**src/rtl/ffdiv_operand_decode.sv**
```systemverilog
// ffdiv_operand_decode: FP32 divider operand classifier/normalizer; define FFDIV_DAZ_EN to treat denormals as zero
module ffdiv_operand_decode #(
    parameter int OPERAND_WIDTH     = 32,
    parameter int FRACTION_WIDTH    = 23,
    parameter int SIGNIFICAND_WIDTH = 24,
    parameter int UNB_EXP_WIDTH     = 10,
    parameter int BIASING_CONSTANT  = 127
) (
    input  logic                         clk,
    input  logic                         rst,
    input  logic                         en,
    input  logic                         op_valid,
    output logic                         op_ready,
    input  logic [OPERAND_WIDTH-1:0]     op1,
    input  logic [OPERAND_WIDTH-1:0]     op2,
    input  logic                         div_ready,
    output logic                         dec_valid,
    output logic                         sign1,
    output logic                         sign2,
    output logic [SIGNIFICAND_WIDTH-1:0] sgfnd1,
    output logic [SIGNIFICAND_WIDTH-1:0] sgfnd2,
    output logic [UNB_EXP_WIDTH-1:0]     unb_exp1,
    output logic [UNB_EXP_WIDTH-1:0]     unb_exp2,
    output logic                         is_norm1,
    output logic                         is_norm2,
    output logic                         is_denorm1,
    output logic                         is_denorm2,
    output logic [OPERAND_WIDTH-1:0]     res_nan,
    output logic                         res_indet,
    output logic                         res_inf,
    output logic                         res_zero
);
    localparam int EW = OPERAND_WIDTH - FRACTION_WIDTH - 1;
    localparam int SW = SIGNIFICAND_WIDTH;
    localparam int UW = UNB_EXP_WIDTH;

    typedef enum logic [1:0] {IDLE, CLASSIFY, NORM, PRESENT} state_t;
    state_t state, next;

    logic [OPERAND_WIDTH-1:0] op_r [2];
    logic [SW-1:0] sg [2];
    logic [UW-1:0] ex [2];
    logic [SW-1:0] cls_sg [2];
    logic [SW-1:0] nrm_sg [2];
    logic [UW-1:0] cls_ex [2];
    logic [UW-1:0] nrm_ex [2];
    logic [1:0] nan, inf, zero, den, norm, fin, fnz, shift, nrm_done;
    logic [4:0] cnt;
    logic any_nan, indet;

    for (genvar i = 0; i < 2; i++) begin : g_op
        logic [EW-1:0] e;
        logic [FRACTION_WIDTH-1:0] f;
        assign e = op_r[i][OPERAND_WIDTH-2 -: EW];
        assign f = op_r[i][FRACTION_WIDTH-1:0];
        assign nan[i]  = &e & |f;
        assign inf[i]  = &e & ~|f;
        assign norm[i] = |e & ~&e;
`ifdef FFDIV_DAZ_EN
        assign den[i]  = 1'b0;
        assign zero[i] = ~|e;
`else
        assign den[i]  = ~|e & |f;
        assign zero[i] = ~|e & ~|f;
`endif
        assign fin[i] = ~nan[i] & ~inf[i];
        assign fnz[i] = norm[i] | den[i];
        assign cls_sg[i] = norm[i] ? {1'b1, f} : den[i] ? {1'b0, f} : '0;
        assign cls_ex[i] = norm[i] ? UW'(e) - UW'(BIASING_CONSTANT) : den[i] ? UW'(1 - BIASING_CONSTANT) : '0;
        // Zeros never shift; a nonzero significand moves up until the hidden bit is set
        assign shift[i] = |sg[i] & ~sg[i][SW-1];
        assign nrm_sg[i] = shift[i] ? sg[i] << 1 : sg[i];
        assign nrm_ex[i] = shift[i] ? ex[i] - UW'(1) : ex[i];
        assign nrm_done[i] = ~|nrm_sg[i] | nrm_sg[i][SW-1];
    end

    assign any_nan = |nan;
    assign indet = ~any_nan & ((zero[0] & zero[1]) | (inf[0] & inf[1]));

    always_ff @(posedge clk) begin
        if (rst)
            state <= IDLE;
        else if (en)
            state <= next;
    end

    always_comb begin
        next = state;
        case (state)
            IDLE:     next = op_valid ? CLASSIFY : IDLE;
            CLASSIFY: next = |den ? NORM : PRESENT;
            NORM:     next = (&nrm_done || cnt == 5'd22) ? PRESENT : NORM;
            PRESENT:  next = (div_ready && dec_valid) ? IDLE : PRESENT;
            default:  next = IDLE;
        endcase
    end

    always_comb op_ready = (state == IDLE) & en;

    always_ff @(posedge clk) begin
        if (rst) begin
            op_r       <= '{default: '0};
            sg         <= '{default: '0};
            ex         <= '{default: '0};
            cnt        <= '0;
            dec_valid  <= 1'b0;
            sign1      <= 1'b0;
            sign2      <= 1'b0;
            is_norm1   <= 1'b0;
            is_norm2   <= 1'b0;
            is_denorm1 <= 1'b0;
            is_denorm2 <= 1'b0;
            res_nan    <= '0;
            res_indet  <= 1'b0;
            res_inf    <= 1'b0;
            res_zero   <= 1'b0;
        end else if (en) begin
            if (state == IDLE && op_valid) begin
                op_r[0] <= op1;
                op_r[1] <= op2;
            end
            if (state == CLASSIFY) begin
                sg         <= cls_sg;
                ex         <= cls_ex;
                cnt        <= '0;
                sign1      <= op_r[0][OPERAND_WIDTH-1];
                sign2      <= op_r[1][OPERAND_WIDTH-1];
                is_norm1   <= norm[0];
                is_norm2   <= norm[1];
                is_denorm1 <= den[0];
                is_denorm2 <= den[1];
                res_nan    <= nan[0] ? op_r[0] | OPERAND_WIDTH'(1) << (FRACTION_WIDTH - 1) :
                              nan[1] ? op_r[1] | OPERAND_WIDTH'(1) << (FRACTION_WIDTH - 1) : '0;
                res_indet  <= indet;
                res_inf    <= ~any_nan & ~indet & ((inf[0] & fin[1]) | (fnz[0] & zero[1]));
                res_zero   <= ~any_nan & ~indet & ((zero[0] & fnz[1]) | (fin[0] & inf[1]));
            end
            if (state == NORM) begin
                sg  <= nrm_sg;
                ex  <= nrm_ex;
                cnt <= cnt + 5'd1;
            end
            // Valid trails the PRESENT state by one edge and drops with the completion pulse
            dec_valid <= state == PRESENT && !(div_ready && dec_valid);
        end
    end

    assign sgfnd1   = sg[0];
    assign sgfnd2   = sg[1];
    assign unb_exp1 = ex[0];
    assign unb_exp2 = ex[1];
endmodule

```
**config.mk**
```make
export PLATFORM = ihp-sg13g2
export DESIGN_NAME = ffdiv_operand_decode
export DESIGN_NICKNAME = d
export VERILOG_FILES = /design/src/rtl/ffdiv_operand_decode.sv
export SDC_FILE = /design/constraint.sdc
export NUM_CORES = 1
export LEC_CHECK = 0
export ABC_AREA = 1
export BUFFER_PORTS_ARGS = -buffer_cell sg13g2_buf_2
export CAP_MARGIN = 10
export CELL_PAD_IN_SITES_DETAIL_PLACEMENT = 1
export CELL_PAD_IN_SITES_GLOBAL_PLACEMENT = 2
export CORE_UTILIZATION = 36
export CTS_CLUSTER_SIZE = 7
export DETAILED_ROUTE_END_ITERATION = 16
export GPL_TIMING_DRIVEN = 0
export PLACE_DENSITY_LB_ADDON = 0.1
export SYNTH_ARGS = -nofsm -noshare
export SYNTH_HDL_FRONTEND = slang
export SYNTH_SLANG_ARGS = --single-unit
```
**constraint.sdc**
```tcl
create_clock -name clk -period 1.6 [get_ports clk]
set_input_delay 0.24 -clock clk [delete_from_list [all_inputs] [get_ports clk]]
set_output_delay 0.24 -clock clk [all_outputs]
set_load 0.005 [all_outputs]
```
==> out/qor.yml, run 1 <==
outcome: "complete, but fails checks"
worst_path_largest_cell_delay_ns: 0.20
hold_ws_ns: 0.0635
min_path_cells: 3
relSlewSlack_pct: 88.1
area_delta_synth_final_pct: 35.2
crit_chain: "inv_1 > nor2_2 > buf_8 > inv_2 > nor2_2 > inv_2 > nand2_2 > inv_4 > a21oi_2 > inv_2 > buf_8 > buf_2 > buf_2 > nor2b_1 > a21oi_1"
required_ns: 1.85
worst_slew_pin_slew_ns: 0.297
rr_startpoint: "state[1]$_SDFFE_PP0P_"
yosysWarnings: 1
dr_wl_metal4_um: 769
wire_per_inst_um: 31.0
clk_latency_ns: 0.39
synth_top_area_share_pct: 50.2
drtAntennaViolNets: 0
fp.dieH_um: 252
synthCells: 1158
crit_arrival_ns: 1.77
drc: 0
die_w_um: 252
reg2reg_slack_ns: 0.08
fin_util_pct: 49.9
clock-root-buffer: "buf_8"
dr.pass1.iters: 4
fin_nets: 1756
clk_path_buf_depth: 3
p_int_mw: 10.1
grt_usage_pct: 10.8
drive_gt1_share_pct: 23.1
synth_seq_cells: 173
cts_buffers: 49
grt_pass1_vias: 9955
cp-end-kind: "register"
min_path_type: "input port to register"
worstHoldStart: "op1[2]"
die-area_um2: 63300
drv_slew: 0
r2r-end: "sgfnd2[2]$_SDFFE_PP0P_"
tns_ns: 0
p_total_mw: 13.0
crit_fanout: 8
crit_family: "buffers and inverters"
skew_ns: 0.0220
ios: 180
antenna_cells: 0
rows: 56
crit_path_frequent_cell: "inv_2"
io_buffers: 178
comb_power_share_pct: 15.1
num_vias: 9309
cap_violations: 0
p_switching_mw: 2.96
clk_pin_slew_ns: 0.03
p_sw_share_pct: 22.7
grt_max_degree: 17
cts.sinks: 173
power_density_nw_per_um2: 571
seqPwrFrac_pct: 50.4
fin_cells: 1698
netlist_area_um2: 16900
p_leak_nw: 1400
violations: "fanout limit"
metal3_length_mm: 23.7
gp_congestion: 0.516
worst-path-buf-inv: 9
drt_iter0_markers: 423
grt.overflow.total: 0
startpoint_type: "register"
htreeDepth: 5
timing_hold_violations_final: 0
min_period_ns: 1.52
antenna_found_initial: 0
core_area_um2: 45700
drt-metal2-wl_mm: 28.1
dr.max_layer_used: "Metal5"
syn_avg_cell_area_um2: 14.6
ys_seq_area_share_pct: 50.2
cts_tree: "done"
fmax_mhz: 658
p_clk_share_pct: 34.6
period_share_pct: 95.0
crit_type: "register to register"
vias_per_cell: 5.48
worstHoldEndpoint: "g_op[0].f[2]$_SDFFE_PP0P_"
drv_fanout: 1
synth_area_leaders: "dfrbpq_1, a21oi_1, o21ai_1"
wl_mm: 52.6
reg2reg_depth: 15
dp.cells: 1584
irDropWorstVdd_mv: 13.6
crit_path_top_delay_cell: "dfrbpq_2"
dpl.hpwl_mm: 42.0
tap_cells: 0
yosysTopAreaCell: "dfrbpq_1"
ys_types: 31
setup_viol: 0
grt_pass1_wl_mm: 75.8
start_util_pct: 36.9
==> synth_stat cells (all sizes together) <==
master / count
nand2b: 7
nor2b: 22
and3: 3
a21o: 3
and2: 5
nand3b: 1
nand4: 10
tiehi: 1
xor2: 2
nor4: 3
or2: 2
inv: 104
nor3: 16
a221oi: 3
a21oi: 206
nand3: 68
xnor2: 6
dfrbpq: 173
a22oi: 3
nor2: 130
nand2: 138
buf: 86
o21ai: 166
==> sequential cells by signal (all words and copies together), names as in the netlist <==
register and cells:
g_op.f 46, res_nan 24, sgfnd1 24, sgfnd2 24, g_op.e 16, unb_exp1 10
unb_exp2 10, cnt 5, op_r 2, state 2, dec_valid 1, is_denorm1 1
is_denorm2 1, is_norm1 1, is_norm2 1, res_indet 1, res_inf 1, res_zero 1
sign1 1, sign2 1
==> power groups by stage <==
stage          logic, mW  clock network [mW]  registers, mW
6_report            1.97                4.51           6.57
5_1_grt             2.18                4.77           6.61
2_1_floorplan      0.989                   0           6.54
3_5_place_dp        1.77                   0           6.62
4_1_cts             1.83                4.55           6.57
3_3_place_gp        1.65                   0           6.61
==> worst max-delay path by stage <==
stage | startpoint | endpoint | slack, ns | depth (start not counted)
after floorplan | g_op[0].e[0]$_SDFFE_PP0P_ | res_nan[14]$_SDFFE_PP0P_ | 0.30 | 10
after global placement | g_op[1].e[5]$_SDFFE_PP0P_ | sgfnd2[18]$_SDFFE_PP0P_ | -0.1 | 8
after detailed placement | state[1]$_SDFFE_PP0P_ | sgfnd1[10]$_SDFFE_PP0P_ | -0.42 | 15
after CTS | g_op[0].e[0]$_SDFFE_PP0P_ | res_nan[5]$_SDFFE_PP0P_ | 0.0007 | 11
after global routing | g_op[0].e[0]$_SDFFE_PP0P_ | res_nan[2]$_SDFFE_PP0P_ | -0.03 | 10
final | state[1]$_SDFFE_PP0P_ | sgfnd2[2]$_SDFFE_PP0P_ | 0.08 | 15
==> placed cells by master (no fill, tap or decap), drive strengths merged, types with 6 or more instances in the layout <==
| master | instances |
|---|---|
| tiehi | 173 |
| nand2b | 7 |
| nor3 | 16 |
| xnor2 | 6 |
| inv | 117 |
| o21ai | 166 |
| nor2 | 130 |
| nor2b | 22 |
| nand3 | 68 |
| nand2 | 138 |
| nand4 | 10 |
| dfrbpq | 173 |
| buf | 436 |
| a21oi | 206 |
==> kinds of logic after synthesis <==
group	count (synthesis)	share of synthesized area, %
xor gates and xnor gates	8	0.688
and+or+nand+nor	405	19.7
DFF	173	50.2
buffers and inverters	190	7.99
AOI/OAI and AO/OA	381	21.3
other	1	0.0430
==> worst min-delay path, cell delays in order <==
cell and delay [ns]:
buf_2 0.06, o21ai_1 0.09, a21oi_1 0.03
==> metrics by stage <==
step	setup slack, ns	area (um2)
2_1_floorplan	0.304	18100
3_3_place_gp	-0.0967	19700
3_5_place_dp	-0.417	20300
4_1_cts	0.000702	22100
5_1_grt	-0.0340	22800
6_report	0.0803	22800
==> timing repair <==
item / CTS / global route
pin swaps: 11 / 27
hold buffers: 0 / 5
gates resized for setup: 38 / 80
setup buffers: 15 / 32
endpoints found under the hold margin: 0 / 5
setup endpoints to repair: 97 / 112
==> cell type report <==
class,instances,area (um2)
Tie cell,173,1260
Clock buffer,49,1500
Buffer,86,818
Fill cell,3271,22900
Timing Repair Buffer,306,2870
Inverter,104,597
Clock inverter,13,70.8
Multi-Input combinational cell,794,7220
Sequential cell,173,8500
==> routing by layer <==
layer | vias to the layer above | global-route usage [%]
Metal5 | - | 0
Metal4 | 5 | 0.00687
Metal3 | 115 | 17.9
Metal2 | 4269 | 26.2
Metal1 | 4920 | -
Power figures use the tool's default switching activity.
==> run 2, diff against run 1 <==
--- a/config.mk
+++ b/config.mk
@@ -8,13 +8,11 @@
 export ABC_AREA = 1
 export BUFFER_PORTS_ARGS = -buffer_cell sg13g2_buf_2
 export CAP_MARGIN = 10
-export CELL_PAD_IN_SITES_DETAIL_PLACEMENT = 1
-export CELL_PAD_IN_SITES_GLOBAL_PLACEMENT = 2
-export CORE_UTILIZATION = 36
+export CORE_UTILIZATION = 45
 export CTS_CLUSTER_SIZE = 7
 export DETAILED_ROUTE_END_ITERATION = 16
 export GPL_TIMING_DRIVEN = 0
-export PLACE_DENSITY_LB_ADDON = 0.1
+export PLACE_DENSITY = 0.68
 export SYNTH_ARGS = -nofsm -noshare
 export SYNTH_HDL_FRONTEND = slang
 export SYNTH_SLANG_ARGS = --single-unit
==> constraint.sdc (replaced) <==
create_clock -name clk -period 1.7 [get_ports clk]
set_input_delay 0.255 -clock clk [delete_from_list [all_inputs] [get_ports clk]]
set_output_delay 0.255 -clock clk [all_outputs]
set_load 0.005 [all_outputs]
==> run 2 against run 1 <==
Compared with the run above: the run still ends with fanout limit unresolved; utilization rose by 11 points; hold slack improved by 0.027 ns; global-route usage up 0.67 points; register-to-register slack hardly changed; die area shrank 17%; clock power shrank 7.1%; critical path depth is 4 lower; sequential cell count is the same; critical path type unchanged.
==> out/qor.yml, run 2 (same netlist as run 1, synthesis figures left out) <==
finalInstanceArea_um2: 22200  # -2.7%
mostFrequentLayoutCells: "buf_2, a21oi_1, tiehi"
cts_tree: "done"
violations: "fanout limit"
dp.cells: 1584  # unchanged
relSlewSlack_pct: 88.7  # +0.55 points
outcome: "complete, but fails checks"
drive_gt1_share_pct: 20.3  # -2.8 points
io_buffers: 178  # unchanged
antenna_cells: 0  # unchanged
placed_cell_area_um2: 20300  # unchanged
metal3_length_mm: 20.3  # -14%
fin_nets: 1727  # -1.7%
cts_buffers: 49  # unchanged
clk_latency_ns: 0.37  # -0.02 ns
grt_pass1_vias: 9290  # -6.7%
period_share_pct: 95.7  # +0.68 points
worst_slew_pin_slew_ns: 0.284  # -0.0138 ns
cts.sinks: 173  # unchanged
skew_ns: 0.00630  # -0.0157 ns
drt_iter0_markers: 554  # +31%
grt_pass1_wl_mm: 67.4  # -11%
setup_viol: 0  # unchanged
startpoint_type: "register"
drtAntennaViolNets: 0  # unchanged
power_density_nw_per_um2: 542  # -5.2%
dpl.hpwl_mm: 37.1  # -12%
die-area_um2: 52300  # -17%
num_vias: 9388  # +0.85%
start_util_pct: 46.2  # +9.3 points
cp-end-kind: "register"
p_total_mw: 12.0  # -7.7%
die_w_um: 229  # -9.1%
hold_buffers: 0  # unchanged
crit_fanout: 8  # unchanged
grt_usage_pct: 11.5  # +0.67 points
p_leak_nw: 1010  # -28%
min_path_type: "input port to register"
dr.pass1.iters: 4  # unchanged
fp.dieH_um: 229  # -9.1%
drv_slew: 0  # unchanged
fillers: 2055  # -37%
dr_wl_metal4_mm: 2.59  # +240%
drt-metal2-wl_mm: 22.8  # -19%
gp_congestion: 0.542  # +5.1%
tap_cells: 0  # unchanged
required_ns: 1.95  # +0.10 ns
cap_violations: 0  # unchanged
largest_reg_flops: 46  # unchanged
area_delta_synth_final_pct: 31.5
fmax_mhz: 615  # -6.6%
crit_arrival_ns: 1.88  # +0.11 ns
drc: 0  # unchanged
timing_hold_violations_final: 0  # unchanged
fin_cells: 1669  # -1.7%
ios: 180  # unchanged
clk_path_buf_depth: 3  # unchanged
fin_util_pct: 60.8  # +11 points
layout_commonest_cell: "buf_2"
vias_per_cell: 5.62  # +2.6%
min_period_ns: 1.63  # +0.107 ns
rows: 50  # -11%
grt.overflow.total: 0  # unchanged
htreeDepth: 5  # unchanged
wl_mm: 45.7  # -13%
antenna_found_initial: 0  # unchanged
clock-root-buffer: "buf_8"
drv_fanout: 1  # unchanged
wire_per_inst_um: 27.4  # -12%
clk_pin_slew_ns: 0.03  # about the same
tns_ns: 0  # unchanged
irDropWorstVdd_mv: 11.3  # -17%
grt_max_degree: 17  # unchanged
core_area_um2: 36600  # -20%
crit_type: "register to register"
-- run 2: changes by cell type in the layout (fill, tap and decap cells not counted), moves of 7 or more --
cell      previous run  this run
a21oi_1            170       185
a21oi_2             36        21
buf_1              152       142
dfrbpq_1           161       171
dfrbpq_2            12         2
inv_1              104       113
inv_2               11         4
-- run 2: per-layer routing --
layer   part of all wire (%)  GRT usage (%)  vias up
Metal1                     -              -     4847
Metal2                    50           27.8     4227
Metal3                    44           18.3      312
Metal4                   5.7          0.843        2
Metal5                0.0066              0        -
-- run 2: worst max-delay path, stage by stage, from the launching register on --
cell      delay [ns]
dfrbpq_1        0.21
nand3_1         0.13
nor2_2          0.10
nand3_1         0.16
nor2_2          0.14
nand2_2         0.13
nor2_2          0.14
buf_8           0.11
buf_8           0.07
buf_2           0.12
a21oi_1         0.12
a21oi_2         0.07
-- run 2: layout make-up --
type	instances	area, um2	area share [%]
Buffer	86	786	3.54
Clock buffer	49	1500	6.77
Clock inverter	13	70.8	0.319
Inverter	104	573	2.58
Multi-Input combinational cell	794	7110	32.0
Sequential cell	173	8480	38.2
Tie cell	173	1260	5.65
Timing Repair Buffer	277	2440	11.0
-- run 2: repair_timing --
action	4_1_cts	5_1_grt
setup endpoints to repair	67	92
setup buffers	6	17
pin swaps	4	9
resized for setup	13	28
-- run 2: worst paths after layout --
kind / start / endpoint / slack (ns) / cells past startpoint
worst max-delay path: g_op[0].e[1]$_SDFFE_PP0P_ / res_nan[10]$_SDFFE_PP0P_ / 0.07 / 11
worst min-delay path: op2[9] / g_op[1].f[9]$_SDFFE_PP0P_ / 0.09 / 3
worst max register to register: g_op[0].e[1]$_SDFFE_PP0P_ / res_nan[10]$_SDFFE_PP0P_ / 0.07 / 11
worst min register to register: op_r[31]$_SDFFE_PP0P_ / op_r[31]$_SDFFE_PP0P_ / 0.29 / 2
-- run 2: where the power goes --
group          internal [mW]  switching, mW  total (mW)
Combinational          0.624           1.06        1.68
Sequential              5.97          0.200        6.17
Clock                   2.81           1.37        4.19
Total                   9.41           2.63        12.0
-- run 2: through the flow --
step / setup slack (ns) / hold WS, ns
finish: 0.0738 / 0.0901
global route: -0.00516 / 0.0637
CTS: 0.0148 / 0.0599
detailed placement: -0.259 / 0.280
global placement: 0.0328 / 0.279
floorplan: 0.404 / 0.266
==> run 3, diff against run 2 <==
--- a/config.mk
+++ b/config.mk
@@ -13,6 +13,7 @@
 export DETAILED_ROUTE_END_ITERATION = 16
 export GPL_TIMING_DRIVEN = 0
 export PLACE_DENSITY = 0.68
+export RECOVER_POWER = 25
 export SYNTH_ARGS = -nofsm -noshare
 export SYNTH_HDL_FRONTEND = slang
 export SYNTH_SLANG_ARGS = --single-unit
==> run 3 against run 2 <==
Compared with the run above: the flow still finishes with violations (fanout limit); wire length decreased by 0.18%; critical endpoint unchanged; first-iteration DRC count increased by 0.18%; via count about the same; combinational power about the same; clock-buffer cell count unchanged; cell area decreased by 0.56%; critical path type unchanged; utilization decreased by 0.34 points.
==> out/qor.yml, run 3 (same netlist as run 1, synthesis figures left out) <==
outcome: "complete, but fails checks"
violations: "fanout limit"
clk_path_buf_depth: 3  # unchanged
fp.dieH_um: 229  # unchanged
cts_buffers: 49  # unchanged
power_density_nw_per_um2: 544  # +0.31%
fin_nets: 1727  # unchanged
placed_cell_area_um2: 20300  # unchanged
drv_fanout: 1  # unchanged
grt_usage_pct: 11.5  # unchanged
htreeDepth: 5  # unchanged
die_w_um: 229  # unchanged
timing_hold_violations_final: 0  # unchanged
startpoint_type: "register"
crit_type: "register to register"
clk_pin_slew_ns: 0.03  # about the same
skew_ns: 0.00594  # -0.000355 ns
core_area_um2: 36600  # unchanged
relSlewSlack_pct: 89.5  # +0.82 points
cp-end-kind: "register"
rows: 50  # unchanged
gp_congestion: 0.542  # unchanged
clk_latency_ns: 0.37  # about the same
antenna_cells: 0  # unchanged
tns_ns: 0  # unchanged
setup_viol: 0  # unchanged
mostFrequentLayoutCells: "buf_1, a21oi_1, tiehi"
area_delta_synth_final_pct: 30.8
cts_tree: "done"
required_ns: 1.95  # about the same
grt_pass1_vias: 9290  # unchanged
min_period_ns: 1.62  # -0.00777 ns
hold_buffers: 0  # unchanged
wl_mm: 45.6  # -0.18%
clock-root-buffer: "buf_8"
crit_fanout: 8  # unchanged
reg2reg_slack_ns: 0.08  # about the same
drc: 0  # unchanged
metal3_length_mm: 20.3  # about the same
crit_arrival_ns: 1.87  # about the same
ios: 180  # unchanged
drt_iter0_markers: 555  # +0.18%
drtAntennaViolNets: 0  # unchanged
grt.overflow.total: 0  # unchanged
period_share_pct: 95.2  # -0.46 points
largest_reg_flops: 46  # unchanged
grt_pass1_wl_mm: 67.4  # unchanged
antenna_found_initial: 0  # unchanged
layout_commonest_cell: "buf_1"
cts.sinks: 173  # unchanged
irDropWorstVdd_mv: 11.3  # about the same
fillers: 2096  # +2.0%
min_path_type: "input port to register"
finalInstanceArea_um2: 22100  # -0.56%
worst_slew_pin_slew_ns: 0.263  # -0.0207 ns
start_util_pct: 46.2  # unchanged
vias_per_cell: 5.63  # about the same
grt_max_degree: 17  # unchanged
cap_violations: 0  # unchanged
num_vias: 9393  # +0.053%
drv_slew: 0  # unchanged
drive_gt1_share_pct: 16.2  # -4.1 points
io_buffers: 178  # unchanged
drt-metal2-wl_mm: 22.7  # -0.45%
dpl.hpwl_mm: 37.1  # unchanged
p_leak_nw: 1000  # -0.43%
tap_cells: 0  # unchanged
dr_wl_metal4_mm: 2.56  # -1.0%
dr.pass1.iters: 4  # unchanged
wire_per_inst_um: 27.4  # -0.18%
die-area_um2: 52300  # unchanged
fmax_mhz: 618  # +0.48%
[run 3: cell count changes in the layout (fill, tap and decap cells not counted)]
| cell | change |
|---|---|
| buf_1 | +68 |
| buf_2 | -68 |
[run 3: cell type report]
cell class / instances / area, um2 / share of cell area [%]
Buffer: 86 / 786 / 3.56
Clock buffer: 49 / 1500 / 6.81
Timing Repair Buffer: 277 / 2310 / 10.5
Clock inverter: 13 / 70.8 / 0.320
Sequential cell: 173 / 8480 / 38.4
Multi-Input combinational cell: 794 / 7110 / 32.2
Inverter: 104 / 573 / 2.60
Tie cell: 173 / 1260 / 5.68
[run 3: routing by layer]
metal | vias up | track usage [%] | share of wire, %
Metal1 | 4841 | - | -
Metal2 | 4246 | 27.8 | 50
Metal5 | - | 0 | 0.064
Metal3 | 300 | 18.3 | 45
Metal4 | 6 | 0.843 | 5.6
[run 3: per-stage QoR]
stage / util [%] / std cells / setup slack, ns / hold WS (ns) / power (mW)
2_1_floorplan: - / 1330 / 0.404 / 0.266 / 7.09
3_3_place_gp: 54.0 / 1508 / 0.0328 / 0.279 / 7.69
3_5_place_dp: 55.5 / 1584 / -0.259 / 0.280 / 7.81
4_1_cts: 60.1 / 1652 / 0.0148 / 0.0599 / 12.0
5_1_grt: 60.4 / 1669 / -0.00516 / 0.0637 / 12.4
6_report: 60.4 / 1669 / 0.0815 / 0.0906 / 12.0
[run 3: repair_timing]
item | in CTS | in global routing
pin swaps | 4 | 9
endpoints found under the hold margin | 0 | 0
endpoints found under the setup margin | 67 | 92
resized for setup | 13 | 28
setup buffers | 6 | 17
[run 3: worst max-delay path, stage by stage (launching register included)]
cell,delay (ns)
dfrbpq_1,0.21
nand3_1,0.13
nor2_2,0.10
nand3_1,0.16
nor2_2,0.14
nand2_2,0.13
nor2_2,0.14
buf_8,0.11
buf_8,0.07
buf_2,0.12
a21oi_1,0.11
a21oi_2,0.07
[run 3: path summary, 6_finish.rpt]
| path | from | end | cells past startpoint |
|---|---|---|---|
| worst max register to register | g_op[0].e[1]$_SDFFE_PP0P_ | res_nan[10]$_SDFFE_PP0P_ | 11 |
| worst min-delay path | op2[9] | g_op[1].f[9]$_SDFFE_PP0P_ | 3 |
| worst min register to register | op_r[31]$_SDFFE_PP0P_ | op_r[31]$_SDFFE_PP0P_ | 2 |
| worst max-delay path | g_op[0].e[1]$_SDFFE_PP0P_ | res_nan[10]$_SDFFE_PP0P_ | 11 |
[run 3: report_power, final]
group          internal [mW]  switching [mW]  total (mW)
clock                   2.81            1.37        4.19
sequential              5.97           0.198        6.16
combinational          0.600            1.06        1.66
